**config.mk**
```make
export PLATFORM = asap7
export DESIGN_NAME = pitch_fr3_search
export DESIGN_NICKNAME = d
export VERILOG_FILES = /design/src/rtl/pitch_fr3_search_pkg.sv /design/src/rtl/interpol3_mac.sv /design/src/rtl/pitch_fr3_search.sv
export SDC_FILE = /design/constraint.sdc
export NUM_CORES = 1
export LEC_CHECK = 0
export ABC_AREA = 1
export BUFFER_PORTS_ARGS = -buffer_cell BUFx3_ASAP7_75t_R
export CAP_MARGIN = 25
export CORE_AREA = 1 1 20.1 34.5
export CORNER = BC
export CTS_BUF_LIST = BUFx8_ASAP7_75t_R BUFx16f_ASAP7_75t_R
export CTS_CLUSTER_SIZE = 24
export DETAILED_ROUTE_END_ITERATION = 12
export DIE_AREA = 0 0 21.1 35.5
export GPL_TIMING_DRIVEN = 0
export MAX_ROUTING_LAYER = M5
export PLACE_DENSITY_LB_ADDON = 0.15
export SLEW_MARGIN = 30
export SYNTH_ARGS = -nofsm -noshare
export SYNTH_HDL_FRONTEND = slang
export SYNTH_SLANG_ARGS = --single-unit
```
**constraint.sdc**
```tcl
# times in ps, capacitances in fF
create_clock -name clk -period 1540 [get_ports clk]
set_input_delay 154 -clock clk [delete_from_list [all_inputs] [get_ports clk]]
set_output_delay 154 -clock clk [all_outputs]
set_load 2 [all_outputs]
```
**src/rtl/pitch_fr3_search_pkg.sv**
```systemverilog
// Shared constants, FSM encoding and fixed-point helpers for the G.729
// closed-loop fractional pitch search.
package pitch_fr3_search_pkg;

  // Scratch-memory address of corr_v for lag t0Min-4
  localparam logic [11:0] PITCH_FR3_CORR_V = 12'h100;

  localparam int L_INTER4 = 4;
  localparam int UP_SAMP  = 3;

  // Subframe-0 lags above this skip the fractional search
  localparam logic [15:0] T0_SHORTCUT = 16'd84;

  typedef enum logic [3:0] {
    S_IDLE, S_MAX_RD, S_MAX_CMP, S_CHECK, S_INT_RD,
    S_INT_MAC, S_INT_RND, S_FIX, S_DONE
  } state_e;

  // inter_3 interpolation filter (1/3 resolution), 13 taps
  function automatic logic signed [15:0] inter3(input logic [3:0] idx);
    case (idx)
      4'd0:    return 16'sd29443;
      4'd1:    return 16'sd25207;
      4'd2:    return 16'sd14701;
      4'd3:    return 16'sd3143;
      4'd4:    return -16'sd4402;
      4'd5:    return -16'sd5850;
      4'd6:    return -16'sd2783;
      4'd7:    return 16'sd1211;
      4'd8:    return 16'sd3130;
      4'd9:    return 16'sd2259;
      4'd11:   return -16'sd1652;
      4'd12:   return -16'sd1666;
      default: return 16'sd0;
    endcase
  endfunction

  // 32-bit saturating add (ITU L_add)
  function automatic logic signed [31:0] l_add(input logic signed [31:0] a,
                                               input logic signed [31:0] b);
    logic signed [32:0] s;
    s = {a[31], a} + {b[31], b};
    if (s[32] != s[31]) return s[32] ? 32'sh8000_0000 : 32'sh7FFF_FFFF;
    return s[31:0];
  endfunction

endpackage

```
**src/rtl/interpol3_mac.sv**
```systemverilog
// Interpol_3 datapath: inter_3 ROM, 16x16 L_mult, saturating L_mac
// accumulator and ITU round of the accumulated value.
module interpol3_mac
  import pitch_fr3_search_pkg::*;
(
  input  logic               clk,
  input  logic               reset,
  input  logic               clr_i,
  input  logic               acc_i,
  input  logic [1:0]         fe_i,
  input  logic [2:0]         k_i,
  input  logic signed [15:0] x_i,
  output logic signed [15:0] rnd_o
);

  logic signed [31:0] acc_q, acc_d;
  logic signed [31:0] prod, lmult, rsum;
  logic signed [15:0] coef;
  logic [3:0]         idx;

  // Even terms walk back from p with inter_3[fe+3i]; odd terms walk
  // forward from p+1 with inter_3[3-fe+3i]
  always_comb begin
    idx = '0;
    if (k_i[0]) idx = 4'(UP_SAMP - int'(fe_i) + UP_SAMP * int'(k_i[2:1]));
    else        idx = 4'(int'(fe_i) + UP_SAMP * int'(k_i[2:1]));
    coef  = inter3(idx);
    prod  = 32'(x_i) * 32'(coef);
    lmult = (x_i == 16'sh8000 && coef == 16'sh8000) ? 32'sh7FFF_FFFF : (prod <<< 1);
    acc_d = acc_q;
    if (clr_i)      acc_d = '0;
    else if (acc_i) acc_d = l_add(acc_q, lmult);
    rsum  = l_add(acc_q, 32'sh0000_8000);
    rnd_o = rsum[31:16];
  end

  // Accumulator register
  always_ff @(posedge clk) begin
    if (reset) acc_q <= '0;
    else       acc_q <= acc_d;
  end

endmodule

```
**src/rtl/pitch_fr3_search.sv**
```systemverilog
// G.729 Pitch_fr3: integer max search over corr_v followed by 1/3
// fractional refinement with Interpol_3, bit-exact with the ITU C code.
module pitch_fr3_search
  import pitch_fr3_search_pkg::*;
#(
  parameter logic [11:0] CORR_BASE = PITCH_FR3_CORR_V
) (
  input  logic        clk,
  input  logic        reset,
  input  logic        start,
  input  logic [15:0] t0Min,
  input  logic [15:0] t0Max,
  input  logic        firstSubfr,
  output logic [11:0] memReadAddr,
  input  logic [31:0] memIn,
  output logic [15:0] t0,
  output logic [15:0] frac,
  output logic        done
);

  state_e             state_q;
  logic [15:0]        tmin_q, tmax_q, lag_q, t0_q;
  logic               first_q, done_q;
  logic signed [15:0] maxv_q;
  logic signed [2:0]  fi_q, frac_q;
  logic [2:0]         k_q;
  logic [11:0]        addr_q;

  logic signed [15:0] corr, rnd;
  logic [15:0]        off;
  logic [1:0]         fe;
  logic               unused_hi;

  assign corr      = memIn[15:0];
  assign unused_hi = ^memIn[31:16];
  assign off       = t0_q - tmin_q;
  assign fe        = fi_q[2] ? 2'(fi_q + 3'sd3) : 2'(fi_q);

  assign memReadAddr = addr_q;
  assign t0          = t0_q;
  assign frac        = {{13{frac_q[2]}}, frac_q};
  assign done        = done_q;

  // Address of Interpol_3 term k for fraction f around lag t0 (off = t0-t0Min)
  function automatic logic [11:0] int_addr(input logic [15:0] o,
                                           input logic signed [2:0] f,
                                           input logic [2:0] k);
    logic [15:0] a;
    a = o + 16'd4;
    if (f[2]) a = a - 16'd1;
    if (k[0]) a = a + 16'd1 + {14'd0, k[2:1]};
    else      a = a - {14'd0, k[2:1]};
    return CORR_BASE + a[11:0];
  endfunction

  interpol3_mac u_mac (
    .clk   (clk),
    .reset (reset),
    .clr_i (state_q == S_CHECK || state_q == S_INT_RND),
    .acc_i (state_q == S_INT_MAC),
    .fe_i  (fe),
    .k_i   (k_q),
    .x_i   (corr),
    .rnd_o (rnd)
  );

  // Search sequencer; max register is shared by the integer and fractional phases
  always_ff @(posedge clk) begin
    if (reset) begin
      state_q <= S_IDLE;
      tmin_q  <= '0;
      tmax_q  <= '0;
      lag_q   <= '0;
      t0_q    <= '0;
      first_q <= 1'b0;
      done_q  <= 1'b0;
      maxv_q  <= '0;
      fi_q    <= '0;
      frac_q  <= '0;
      k_q     <= '0;
      addr_q  <= '0;
    end else begin
      case (state_q)
        S_IDLE, S_DONE: if (start) begin
          tmin_q  <= t0Min;
          tmax_q  <= t0Max;
          first_q <= firstSubfr;
          lag_q   <= t0Min;
          t0_q    <= t0Min;
          frac_q  <= '0;
          maxv_q  <= 16'sh8000;          // first compare always wins
          addr_q  <= CORR_BASE + 12'd4;
          done_q  <= 1'b0;
          state_q <= S_MAX_RD;
        end
        S_MAX_RD: state_q <= S_MAX_CMP;
        S_MAX_CMP: begin
          if (corr >= maxv_q) begin       // ties move to the later lag
            maxv_q <= corr;
            t0_q   <= lag_q;
          end
          if (lag_q == tmax_q) state_q <= S_CHECK;
          else begin
            lag_q   <= lag_q + 16'd1;
            addr_q  <= addr_q + 12'd1;
            state_q <= S_MAX_RD;
          end
        end
        S_CHECK: begin
          if (first_q && t0_q > T0_SHORTCUT) begin
            frac_q  <= '0;
            done_q  <= 1'b1;
            state_q <= S_DONE;
          end else begin
            fi_q    <= -3'sd2;
            k_q     <= '0;
            addr_q  <= int_addr(off, -3'sd2, 3'd0);
            state_q <= S_INT_RD;
          end
        end
        S_INT_RD: state_q <= S_INT_MAC;
        S_INT_MAC: begin
          if (k_q == 3'(2 * L_INTER4 - 1)) state_q <= S_INT_RND;
          else begin
            k_q     <= k_q + 3'd1;
            addr_q  <= int_addr(off, fi_q, k_q + 3'd1);
            state_q <= S_INT_RD;
          end
        end
        S_INT_RND: begin
          if (fi_q == -3'sd2 || rnd > maxv_q) begin
            maxv_q <= rnd;
            frac_q <= fi_q;
          end
          if (fi_q == 3'sd2) state_q <= S_FIX;
          else begin
            fi_q    <= fi_q + 3'sd1;
            k_q     <= '0;
            addr_q  <= int_addr(off, fi_q + 3'sd1, 3'd0);
            state_q <= S_INT_RD;
          end
        end
        S_FIX: begin
          if (frac_q == -3'sd2) begin
            frac_q <= 3'sd1;
            t0_q   <= t0_q - 16'd1;
          end else if (frac_q == 3'sd2) begin
            frac_q <= -3'sd1;
            t0_q   <= t0_q + 16'd1;
          end
          done_q  <= 1'b1;
          state_q <= S_DONE;
        end
        default: state_q <= S_IDLE;
      endcase
    end
  end

endmodule

```
### Yosys cells after proc, flatten, opt, wreduce, memory -nomap -nowiden

Memories as Yosys holds them, arrays and structs flattened.
Cells that the tools add are included.

* register bits: 135
* bits in latches: 0
* RAM bits: 0
* memory bits (read-only): 256
* output and inout port bits: 45
* memories kept: 1

Memories
* (no name shown): words 16, bits a word 16, rd ports 1, clocked after memory_dff 0, write ports 0, line pitch_fr3_search_pkg.sv:21 `case (idx)`

* $add $sub $neg: 21
* multipliers: 2
* divide/modulo/power cells: 0
* order comparisons: 3
* eq/ne operators: 27
* shift-type cells: 0
* multiplexer cells: 64
* bitwise logic cells: 0
* reduce and logical (&&, ||, !) cells: 24

Operator list (count)
* 32-bit two-way mux: 7
* 12-bit two-way mux: 17
* 16-bit two-way mux: 8
* 16-bit one-hot mux with 3 select lines: 2
* 12-bit one-hot mux with 5 select lines: 1
* 9-bit by 12-bit adder with 12-bit output (first input constant): 3
* 32-bit by 17-bit adder with 33-bit output (second input constant): 1
* 32-bit by 32-bit adder with 33-bit output: 1
* 16-bit by 1-bit adder with 16-bit output (second input constant): 2
* 16-bit equality test (second input constant): 2
* 16-bit one-hot mux with 2 select lines: 1
* 4-bit one-hot mux with 8 select lines: 1
* 16-bit by 16-bit multiplier with 31-bit output: 1
* 3-bit two-way mux: 10
* 12-bit by 1-bit adder with 12-bit output (second input constant): 2
* 16-bit equality test: 1
* 4-bit by 3-bit equality test with 1-bit output (second input constant): 4
* 16-bit greater-or-equal comparator: 1
* 16-bit > comparator: 1
* 16-bit by 7-bit > comparator with 1-bit output (second input constant): 1
* 16-bit by 1-bit subtractor with 16-bit output (second input constant): 1
* 12-bit by 2-bit adder with 12-bit output: 1
* 12-bit by 3-bit adder with 12-bit output (second input constant): 1
* 4-bit two-way mux: 3
* 38 further kinds: 68

### Depth between registers and ports, before layout

Gate-level depths: netlist of the first run.

* word-level depth: 16
* depth in mapped cells: 47
* mapped depth without buffers: 45

### Cells and area by module

From an unflattened synthesis of the first run, not the netlist that was laid out.

* cell total of the unflattened synthesis: 3336
* area total of the unflattened synthesis: 357.822 um2

Modules (own cells, without submodules)
* interpol3_mac: instances 1, cells each 2111, area each 217.184 um2, sequential area each 9.040 um2
* pitch_fr3_search: instances 1, cells each 1225, area each 140.639 um2, sequential area each 30.035 um2

### Worst setup path after synthesis of the first run

OpenSTA, ideal clock, no wires.

* kind: register to register
* start: register fi_q[0]
* end: register u_mac.acc_q[29]
* library setup time: 11.6 ps
* data arrival time: 991.8 ps
* required time: 1528.4 ps
* path slack: 536.5 ps
* stages on the path, launching flop included: 44
* clock period less this slack: 1003.5 ps
* cells stage by stage: DFFHQNx1 BUFx6f XOR2x1 NOR2x1 OAI21x1 INVx2 FAx1 INVx1 NOR2x1 OAI21x1 NAND2x1 BUFx2 AND2x2 FAx1 INVx1 FAx1 INVx1 NAND2x1 [... 8 more ...] AOI21x1 OAI21x1 AOI21x1 NOR3x1 AOI21x1 NAND2x1 NOR2x1 OAI21x1 NAND2x1 NAND3x1 INVx1 NAND3x1 NOR2x1 NOR2x1 NAND2x1 AOI21x1 BUFx2 AOI21x1

* cells in the longest elaborated chain, start to end: 15

Ends and longest elaborated chain
* start: declaration: line pitch_fr3_search.sv:25 `logic signed [2:0] fi_q, frac_q;`
* start signal: assignment: line pitch_fr3_search.sv:115 `fi_q <= -3'sd2;`
* start signal: assignment: line pitch_fr3_search.sv:137 `fi_q <= fi_q + 3'sd1;`
* 2-bit by 1-bit adder with 2-bit output: line pitch_fr3_search.sv:37 `assign fe = fi_q[2] ? 2'(fi_q + 3'sd3) : 2'(fi_q);`
* 2-bit two-way mux *: line pitch_fr3_search.sv:37
* 2-bit by 2-bit subtractor with 3-bit output: line interpol3_mac.sv:25 `if (k_i[0]) idx = 4'(UP_SAMP - int'(fe_i) + UP_SAMP * int'(k_i[2:1]));`
* 4-bit adder: line interpol3_mac.sv:25
* 4-bit two-way mux *: line interpol3_mac.sv:25
* memory read 16 x 16 bit *
* parallel branches: the longest is 2 deep, another holds 16-bit by 16-bit multiplier with 31-bit output
* 32-bit two-way mux *: line interpol3_mac.sv:29 `lmult = (x_i == 16'sh8000 && coef == 16'sh8000) ? 32'sh7FFF_FFFF : (prod <<< 1);`
* 32-bit by 32-bit adder with 33-bit output *: line pitch_fr3_search_pkg.sv:42 `s = {a[31], a} + {b[31], b};`
* 1-bit inequality test: line pitch_fr3_search_pkg.sv:43 `if (s[32] != s[31]) return s[32] ? 32'sh8000_0000 : 32'sh7FFF_FFFF;`
* 1-bit two-way mux: line pitch_fr3_search_pkg.sv:43
* 1-bit two-way mux: line interpol3_mac.sv:32 `else if (acc_i) acc_d = l_add(acc_q, lmult);`
* 1-bit two-way mux: line interpol3_mac.sv:31 `if (clr_i) acc_d = '0;`
* 32-bit two-way mux *: line pitch_fr3_search_pkg.sv:44 `return s[31:0];`
* end signal: assignment: line interpol3_mac.sv:39 `if (reset) acc_q <= '0;`
* end signal: assignment: line interpol3_mac.sv:40 `else acc_q <= acc_d;`
* end: declaration: line interpol3_mac.sv:16 `logic signed [31:0] acc_q, acc_d;`

Mark *: on every way between the ends. The select of a mux whose other input is x is not followed.
A chain may end at the register's enable or synchronous reset.

### Final worst setup path of the first run

* start: register fi_q[0]
* end: register u_mac.acc_q[3]

The elaborated chain is that of the path after synthesis.

==> flow_summary.yaml, run 1 <==
die:
  die_ar_um2: 749
  coreArea_um2: 633
  floorplan.initialDensity_pct: 56.5
  fp.dieW_um: 21.1
  std_cell_rows: 123
  num_io_pins: 113
  die_height_um: 35.5
grt:
  grt_first_pass_wirelength_mm: 14.4
  via_count_of_the_first_global_routing_pass: 26600
  grt_max_degree: 18
  gr-usage-all-layers_pct: 20.0
  overflow: 0
layout:
  layout-drive-gt1-share_pct: 30.1
  flow.area_growth_from_synthesis_pct: 6.68
  insertedDiodeCount: 0
  finish.instance_area_um2: 382
  fill_cells: 3671
  design.final.nets: 3744
  fin_util_pct: 60.3
worst_setup_path:
  worstReg2RegStart: "fi_q[0]"
  worst_r2r_endpoint: "u_mac.acc_q[3]"
  setup.worst_path.start_class: "flop"
  worst_ep_required_time_ps: 1590
  r2r_cells: 42
  critical_path.endpoint_type: "flop"
  crit_start: "fi_q[0]"
  critPathMaxStageDelay_ps: 92
  setup.reg_to_reg.worst_slack_ps: 420
  critical_path_fanouts_max: 10
  critical_path_arrival_ps: 1170
  critical-path-top-cell-by-count: "INVx1"
  critical_path.slowest_cell: "FAx1"
  setup.worst_path.class: "flop to flop"
  worst_setup_path_endpoint: "u_mac.acc_q[3]"
cts:
  worst_skew_pair.late_latency_ps: 65
  cts.clk_slew.worst_paths_ps: 11
  clock_tree_from_tritoncts: "done"
  numCtsBuffers: 17
  ctsResizeCount: 0
  max-clock-path-buffers: 2
  cts_setup_buffers: 0
  tritoncts_num_sinks: 134
  htreeDepth: 4
  clockRootBuffer: "BUFx8"
  cts.hold.buffers_added: 0
sta:
  grt_setup_unrepaired: "false"
  max_freq_ghz: 0.893
  holdWs_ps: 38.7
  setup_violations: 0
  final.setup_skew_ps: 8.59
  hold_viol: 0
  final_critical_path_share_of_the_clock_period_pct: 72.7
  post_layout_minimum_cycle_time_ps: 1120
  max_slew_margin_pct: 54.6
  worst_slew_pin_slew_ps: 145
  setup-tns-final_ps: 0
  report.final.slew_viol_count: 0
yosys:
  synth_area_leader_cell: "FAx1"
  synth_area_um2: 358
  post-synth-top-area-fraction_pct: 13.2
  synth_async_sr_flop_share_pct: 0
  post_synth_main_area_contributors: "FAx1 13%, DFFHQNx1 11%, INVx1 8.5%"
  syn_nets: 3634
  synthesis.instances: 3335
  synth_seq_area_share_pct: 10.9
  yosys_register_bits: 134
  yosysWarnings: 1
  synth.lib_cells_used.distinct: 43
  avg_synthesized_cell_area_um2: 0.107
  synth_ff_type: "DFFHQNx1"
routing:
  drt-vias-per-instance: 7.28
  detailroute.wirelength.m4_um: 543
  drc_errors: 0
  drtIter0Drc: 526
  sum_of_routed_wire_segments_on_m2_mm: 2.39
  detailroute.wirelength.m3_mm: 5.92
  route.final.wire_length_mm: 9.48
  wl_per_cell_um: 2.56
  route.antenna.remaining_nets: 0
  via_count: 27000
  drt-pass1-iter-count: 4
place:
  detailed_place_hpwl_mm: 8.33
  io_buffer_count: 91
  final_wtd_congestion: 0.744
  postPlaceCellArea_um2: 373
flow_run:
  max-cap-violations: 0
min_path:
  hp-class: "flop to flop"
  min_from: "tmin_q[11]"
status:
  status: "complete, no violations"
## cell usage after synthesis, drive strengths merged, types with 30 or more instances
cell type    n
INV        705
NAND2      325
NOR2       309
AND2       291
FA         231
AOI21      210
AO21       199
XOR2       180
OAI21      142
DFFHQN     134
BUF        125
OA21       123
AND3        66
XNOR2       56
OA211       51
NAND3       35
AO32        30
## through the flow
| stage | std cells | setup WS [ps] |
|---|---|---|
| 6_report | 3704 | 420 |
| 5_1_grt | 3704 | 372 |
| 4_1_cts | 3704 | 421 |
| 3_5_place_dp | 3672 | 418 |
| 3_3_place_gp | 3672 | 436 |
| 2_1_floorplan | 3335 | 537 |
## metal layers
metal  up-vias  GRT usage, %  part of all wire (%)
M6           0             -                     0
M1       10100             -                     -
M4         241          1.68                   5.7
M5           0          6.48                   6.6
M2       15300          23.7                    25
M7           -             -                     0
M3        1362          40.9                    62
## flip-flops by register name, indices dropped and copies added (netlist names), 3 cells and up
name / cells
tmax_q: 16
tmin_q: 12
k_q: 3
t0: 16
fi_q: 3
state_q: 4
lag_q: 16
frac_q: 3
maxv_q: 16
u_mac.acc_q: 31
memReadAddr: 12
## cell type report
class | count | area (µm²) | share of cell area (%)
repair buffers | 91 | 7.96 | 2.09
clock buffers | 19 | 5.80 | 1.52
plain buffers | 125 | 9.90 | 2.59
flip-flops and latches | 134 | 39.1 | 10.2
multi-input cells | 2371 | 278 | 72.8
inverters | 705 | 31.0 | 8.13
well taps | 246 | 7.17 | 1.88
clock inverters | 13 | 2.97 | 0.779
## logic make-up (layout without fill, tap and decap cells)
logic type | after synthesis | count (layout) | share of synthesized area, %
xor gates and xnor gates | 236 | 236 | 10.6
adders and majority gates | 248 | 248 | 13.8
and+or+nand+nor | 1077 | 1077 | 28.3
DFF | 134 | 134 | 10.9
buffers and inverters | 830 | 953 | 11.4
AOI/OAI and AO/OA | 810 | 810 | 24.9
## layout by cell type (no fill, tap or decap), drive strengths merged, types with 4 or more instances in the layout
cell	count
INV	711
NAND2	325
NOR2	309
AND2	291
BUF	235
FA	231
AOI21	210
AO21	199
XOR2	180
OAI21	142
DFFHQN	134
OA21	123
AND3	66
XNOR2	56
OA211	51
NAND3	35
AO32	30
AO221	19
MAJ	17
OR2	13
NOR3	13
AOI221	11
OR4	9
AOI22	7
AO22	7
CKINVDC	7
OR3	5
OAI22	5
AND4	4
AND5	4
OA22	4
## worst min-delay path by stage
stage / to / depth (start not counted) / slack, ps
6_report: tmin_q[11] / 1 / 39
3_5_place_dp: tmin_q[11] / 1 / 39
3_3_place_gp: tmin_q[11] / 1 / 39
2_1_floorplan: tmin_q[11] / 1 / 37
5_1_grt: tmin_q[11] / 1 / 41
4_1_cts: tmin_q[11] / 1 / 39
## worst max-delay path, delay by kind of cell, from the launching register on
family / cells / cell delay (ps)
simple gates: 15 / 285
compound gates: 9 / 172
fa+ha+maj: 5 / 271
flops: 1 / 39
buf+inv: 10 / 213
xor+xnor: 3 / 99
Power of run 1 is left out: the tool's default activity adds up to more than one toggle a clock period on the data nets, which glitch-free logic cannot reach.
==> inputs of run 2 (changes only) <==
clock period = 1030 ps   (was 1540 ps; I/O delays follow)
==> run 2 against run 1 <==
Fmax up 12%. Register-to-register slack worse by 390 ps. First-iteration DRC count up 8.2%. Hold slack about the same. Largest cell class unchanged. Highest routed layer unchanged.
==> flow_summary.yaml, run 2 (same netlist as run 1, synthesis figures left out) <==
worst_setup_path:
  critical_path.endpoint_type: "flop"
  worst_r2r_endpoint: "u_mac.acc_q[3]"
  setup.worst_path.start_class: "flop"
  r2r_cells: 45
  worstReg2RegStart: "fi_q[2]"
  worst_ep_required_time_ps: 1081
  critical_path_fanouts_max: 10
  critical_path_arrival_ps: 1048
  critical_path.slowest_cell: "FAx1"
  setup.reg_to_reg.worst_slack_ps: 33
  setup.worst_path.class: "flop to flop"
  critPathMaxStageDelay_ps: 50
cts:
  clockRootBuffer: "BUFx8"
  cts.hold.buffers_added: 0
  clock_tree_from_tritoncts: "done"
  tritoncts_num_sinks: 134
  worst_skew_pair.late_latency_ps: 65
  htreeDepth: 4
  numCtsBuffers: 17
  max-clock-path-buffers: 2
  cts.clk_slew.worst_paths_ps: 11
routing:
  drc_errors: 0
  wl_per_cell_um: 2.54
  route.final.wire_length_mm: 9.53
  drt-pass1-iter-count: 4
  via_count: 27100
  drtIter0Drc: 569
  drt-vias-per-instance: 7.23
  route.antenna.remaining_nets: 0
grt:
  via_count_of_the_first_global_routing_pass: 26700
  grt_first_pass_wirelength_mm: 14.4
  grt_max_degree: 18
  gr-usage-all-layers_pct: 20.0
  overflow: 0
min_path:
  hp-class: "flop to flop"
  holdPathStages: 1
  hold_end: "tmin_q[11]"
  min_from: "tmin_q[11]"
sta:
  report.final.slew_viol_count: 0
  final.setup.worst_slack_ps: 32.5
  final.setup_skew_ps: 8.48
  max_slew_margin_pct: 50.0
  hold_viol: 0
  worst_slew_pin_slew_ps: 160
  grt_setup_unrepaired: "false"
  setup_violations: 0
  post_layout_minimum_cycle_time_ps: 997
  max_freq_ghz: 1.00
  final_critical_path_share_of_the_clock_period_pct: 96.8
  holdWs_ps: 38.6
layout:
  fill_cells: 3656
  leading_cell_type_in_the_layout_fill_and_taps_excluded: "INVx1"
  layout.cells.non_filler: 3753
  regMostFlops: "u_mac.acc_q"
  finish.instance_area_um2: 386
  layout-drive-gt1-share_pct: 31.3
  insertedDiodeCount: 0
  layout_common_cells: "691 x INVx1, 304 x NOR2x1, 291 x AND2x2"
  design.final.nets: 3793
  largest_reg_flops: 31
  flow.area_growth_from_synthesis_pct: 8.03
die:
  std_cell_rows: 123
  coreArea_um2: 633
  num_io_pins: 113
  die_height_um: 35.5
  fp.dieW_um: 21.1
  die_ar_um2: 749
  floorplan.initialDensity_pct: 56.5
place:
  final_wtd_congestion: 0.744
  numPlacedInstances: 3672
  detailedPlace.worstSlack_ps: -92.2
  detailed_place_hpwl_mm: 8.33
  io_buffer_count: 91
  postPlaceCellArea_um2: 373
status:
  status: "complete, no violations"
flow_run:
  max-cap-violations: 0
-- run 2: changes by cell type in the layout (fill, tap and decap cells not counted), sizes merged --
| cell | previous run | this run |
|---|---|---|
| BUF | 235 | 284 |
-- run 2: metal layers --
layer	vias up	track usage (%)	wire [µm]
M1	10200	-	-
M2	15300	23.8	2390
M3	1335	41.0	5960
M4	234	1.68	554
M5	0	6.43	618
M6	0	-	0
M7	-	-	0
-- run 2: cell type report --
| class | count | area [µm²] | area share [%] |
|---|---|---|---|
| clock inverters | 13 | 2.97 | 0.770 |
| multi-input cells | 2371 | 278 | 71.9 |
| clock buffers | 19 | 5.80 | 1.50 |
| plain buffers | 124 | 9.90 | 2.56 |
| flip-flops and latches | 134 | 39.1 | 10.1 |
| inverters | 705 | 31.1 | 8.04 |
| well taps | 246 | 7.17 | 1.86 |
| repair buffers | 141 | 12.5 | 3.24 |
-- run 2: how the worst max path moves through the flow --
| stage | start | end | slack (ps) | cells after the start |
|---|---|---|---|---|
| final | fi_q[2] | u_mac.acc_q[3] | 33 | 45 |
| after global routing | fi_q[0] | u_mac.acc_q[3] | 0.4 | 41 |
| after CTS | fi_q[2] | u_mac.acc_q[2] | 2 | 44 |
| after detailed placement | fi_q[0] | u_mac.acc_q[3] | -92 | 43 |
| after global placement | fi_q[0] | u_mac.acc_q[1] | -74 | 43 |
| after floorplan | fi_q[0] | u_mac.acc_q[29] | 27 | 43 |
-- run 2: timing repair --
item / in CTS / in global routing
hold endpoints to repair: 0 / 0
setup buffers: 12 / 38
pin swaps: 7 / 34
cloned: 0 / 0
gates resized for setup: 4 / 9
setup endpoints to repair: 31 / 30
-- run 2: stage by stage --
| stage | util [%] | TNS, ps |
|---|---|---|
| 2_1_floorplan | - | 0 |
| 6_report | 61.1 | 0 |
| 3_5_place_dp | 58.9 | -2622 |
| 3_3_place_gp | 58.9 | -2077 |
| 5_1_grt | 61.1 | 0 |
| 4_1_cts | 60.5 | 0 |
-- run 2: worst max-delay path: cells and delay by family (launching register included) --
family	cells	cell delay, ps
adders and majority gates	7	264
buffers and inverters	13	226
and+or+nand+nor	14	193
AOI/OAI and AO/OA	8	149
xor gates and xnor gates	3	87
DFF	1	38
Power of run 2 is left out for the same reason.
==> inputs of run 3 (changes only) <==
REMOVE_ABC_BUFFERS = 1   (was not set)
==> run 3 against run 2 <==
Clock-buffer cell count rose by 10. Final cell count did not move. Design area rose by 0.65%. Sequential cell count did not move. Sequential share of layout area fell by 0.054 points. Hold slack improved by 0.42 ps. Critical endpoint is now u_mac.acc_q[2].
==> flow_summary.yaml, run 3 (same netlist as run 1, synthesis figures left out) <==
sta:
  max_freq_ghz: 0.992
  hold_viol: 0
  setup-tns-final_ps: 0
  report.final.slew_viol_count: 0
  post_layout_minimum_cycle_time_ps: 1009
  holdWs_ps: 39.1
  final_critical_path_share_of_the_clock_period_pct: 97.9
  setup_violations: 0
  max_slew_margin_pct: 34.3
  final.setup_skew_ps: 6.43
  worst_slew_pin_slew_ps: 210
worst_setup_path:
  critical_path.slowest_cell: "DFFHQNx2"
  worstReg2RegStart: "fi_q[2]"
  worst_setup_path_endpoint: "u_mac.acc_q[2]"
  critical_path_fanouts_max: 11
  setup.worst_path.class: "flop to flop"
  critical_path.endpoint_type: "flop"
  crit_start: "fi_q[2]"
  worst_r2r_endpoint: "u_mac.acc_q[2]"
  path_delay_family: "buffers and inverters"
  critical-path-top-cell-by-count: "AOI21x1"
  critPathMaxStageDelay_ps: 45
  setup.worst_path.start_class: "flop"
  critical_path_arrival_ps: 1063
  r2r_cells: 46
  worstSetupPathDepth: 46
  setup.reg_to_reg.worst_slack_ps: 21
  worst_ep_required_time_ps: 1084
  cp_num_buf_inv: 14
cts:
  worst_skew_pair.late_latency_ps: 67
  tritoncts_num_sinks: 134
  cts.hold.buffers_added: 0
  clockRootBuffer: "BUFx8"
  cts.clk_slew.worst_paths_ps: 13
  max-clock-path-buffers: 3
  numCtsBuffers: 25
  htreeDepth: 4
  clock_tree_from_tritoncts: "done"
die:
  die_height_um: 35.5
  num_io_pins: 113
  coreArea_um2: 633
  std_cell_rows: 123
  floorplan.initialDensity_pct: 56.5
  die_ar_um2: 749
  fp.dieW_um: 21.1
routing:
  route.antenna.remaining_nets: 0
  via_count: 27400
  detailroute.wirelength.m4_um: 508
  wl_per_cell_um: 2.44
  drc_errors: 0
  route.final.wire_length_mm: 9.14
  detailroute.wirelength.m3_mm: 5.70
  sum_of_routed_wire_segments_on_m2_mm: 2.49
  drt-vias-per-instance: 7.30
  drtIter0Drc: 413
  drt-pass1-iter-count: 4
layout:
  flow.area_growth_from_synthesis_pct: 8.73
  largest_reg_flops: 31
  regMostFlops: "u_mac.acc_q"
  leading_cell_type_in_the_layout_fill_and_taps_excluded: "INVx1"
  layout-drive-gt1-share_pct: 32.1
  layout.cells.non_filler: 3753
  insertedDiodeCount: 0
  design.final.nets: 3801
  layout_common_cells: "683 x INVx1, 302 x NOR2x1, 283 x AND2x2"
grt:
  overflow: 0
  gr-usage-all-layers_pct: 18.7
  via_count_of_the_first_global_routing_pass: 26700
  grt_first_pass_wirelength_mm: 13.7
  grt_max_degree: 46
place:
  numPlacedInstances: 3560
  final_wtd_congestion: 0.673
  detailed_place_hpwl_mm: 7.42
  io_buffer_count: 96
min_path:
  hp-class: "flop to flop"
flow_run:
  max-cap-violations: 0
status:
  status: "complete, no violations"
[run 3: worst register-to-register path, delay by kind of cell, from the launching register on]
family / cells / stage delay [ps]
AO/OA/AOI/OAI: 11 / 190
XOR/XNOR: 6 / 184
adder cells (fa/ha/maj): 5 / 181
buffers and inverters: 14 / 256
flip-flops: 1 / 45
AND/OR/NAND/NOR: 10 / 142
[run 3: final cells by class]
cell class,instances,area [µm²]
clock buffer,29,6.24
clock inverter,3,0.160
fill,3533,244
inverter,705,31.3
multi-input combinational,2372,280
sequential,134,39.1
tap,246,7.17
timing repair buffer,264,25.5
[run 3: layer usage]
| metal | global-route usage, % | vias to the layer above | share of wire (%) |
|---|---|---|---|
| M7 | - | - | 0 |
| M6 | - | 0 | 0 |
| M5 | 4.85 | 0 | 4.8 |
| M4 | 1.66 | 250 | 5.6 |
| M3 | 38.1 | 1322 | 62 |
| M2 | 23.3 | 15600 | 27 |
| M1 | - | 10200 | - |
[run 3: what timing repair did]
action	in CTS	in global routing
gates cloned	0	2
endpoints found under the setup margin	31	30
gates resized for setup	14	38
pin swaps	25	132
hold endpoints to repair	0	0
setup buffers	41	117
[run 3: metrics by stage]
| stage | utilization [%] | cell area (µm²) | worst slack, ps |
|---|---|---|---|
| after detailed placement | 57.7 | 366 | -241 |
| after floorplan | - | 348 | -93.9 |
| after global routing | 61.5 | 389 | -4.04 |
| after global placement | 57.4 | 363 | -261 |
| after CTS | 59.4 | 376 | 0.302 |
| final | 61.5 | 389 | 21.5 |
[run 3: how the worst min path moves through the flow]
stage,startpoint,to,cells past startpoint
after CTS,tmin_q[11],tmin_q[11],1
after detailed placement,tmin_q[11],tmin_q[11],1
after global placement,tmin_q[11],tmin_q[11],1
after floorplan,tmin_q[11],tmin_q[11],1
final,tmin_q[11],tmin_q[11],1
after global routing,tmin_q[11],tmin_q[11],1
Power of run 3 is left out for the same reason.
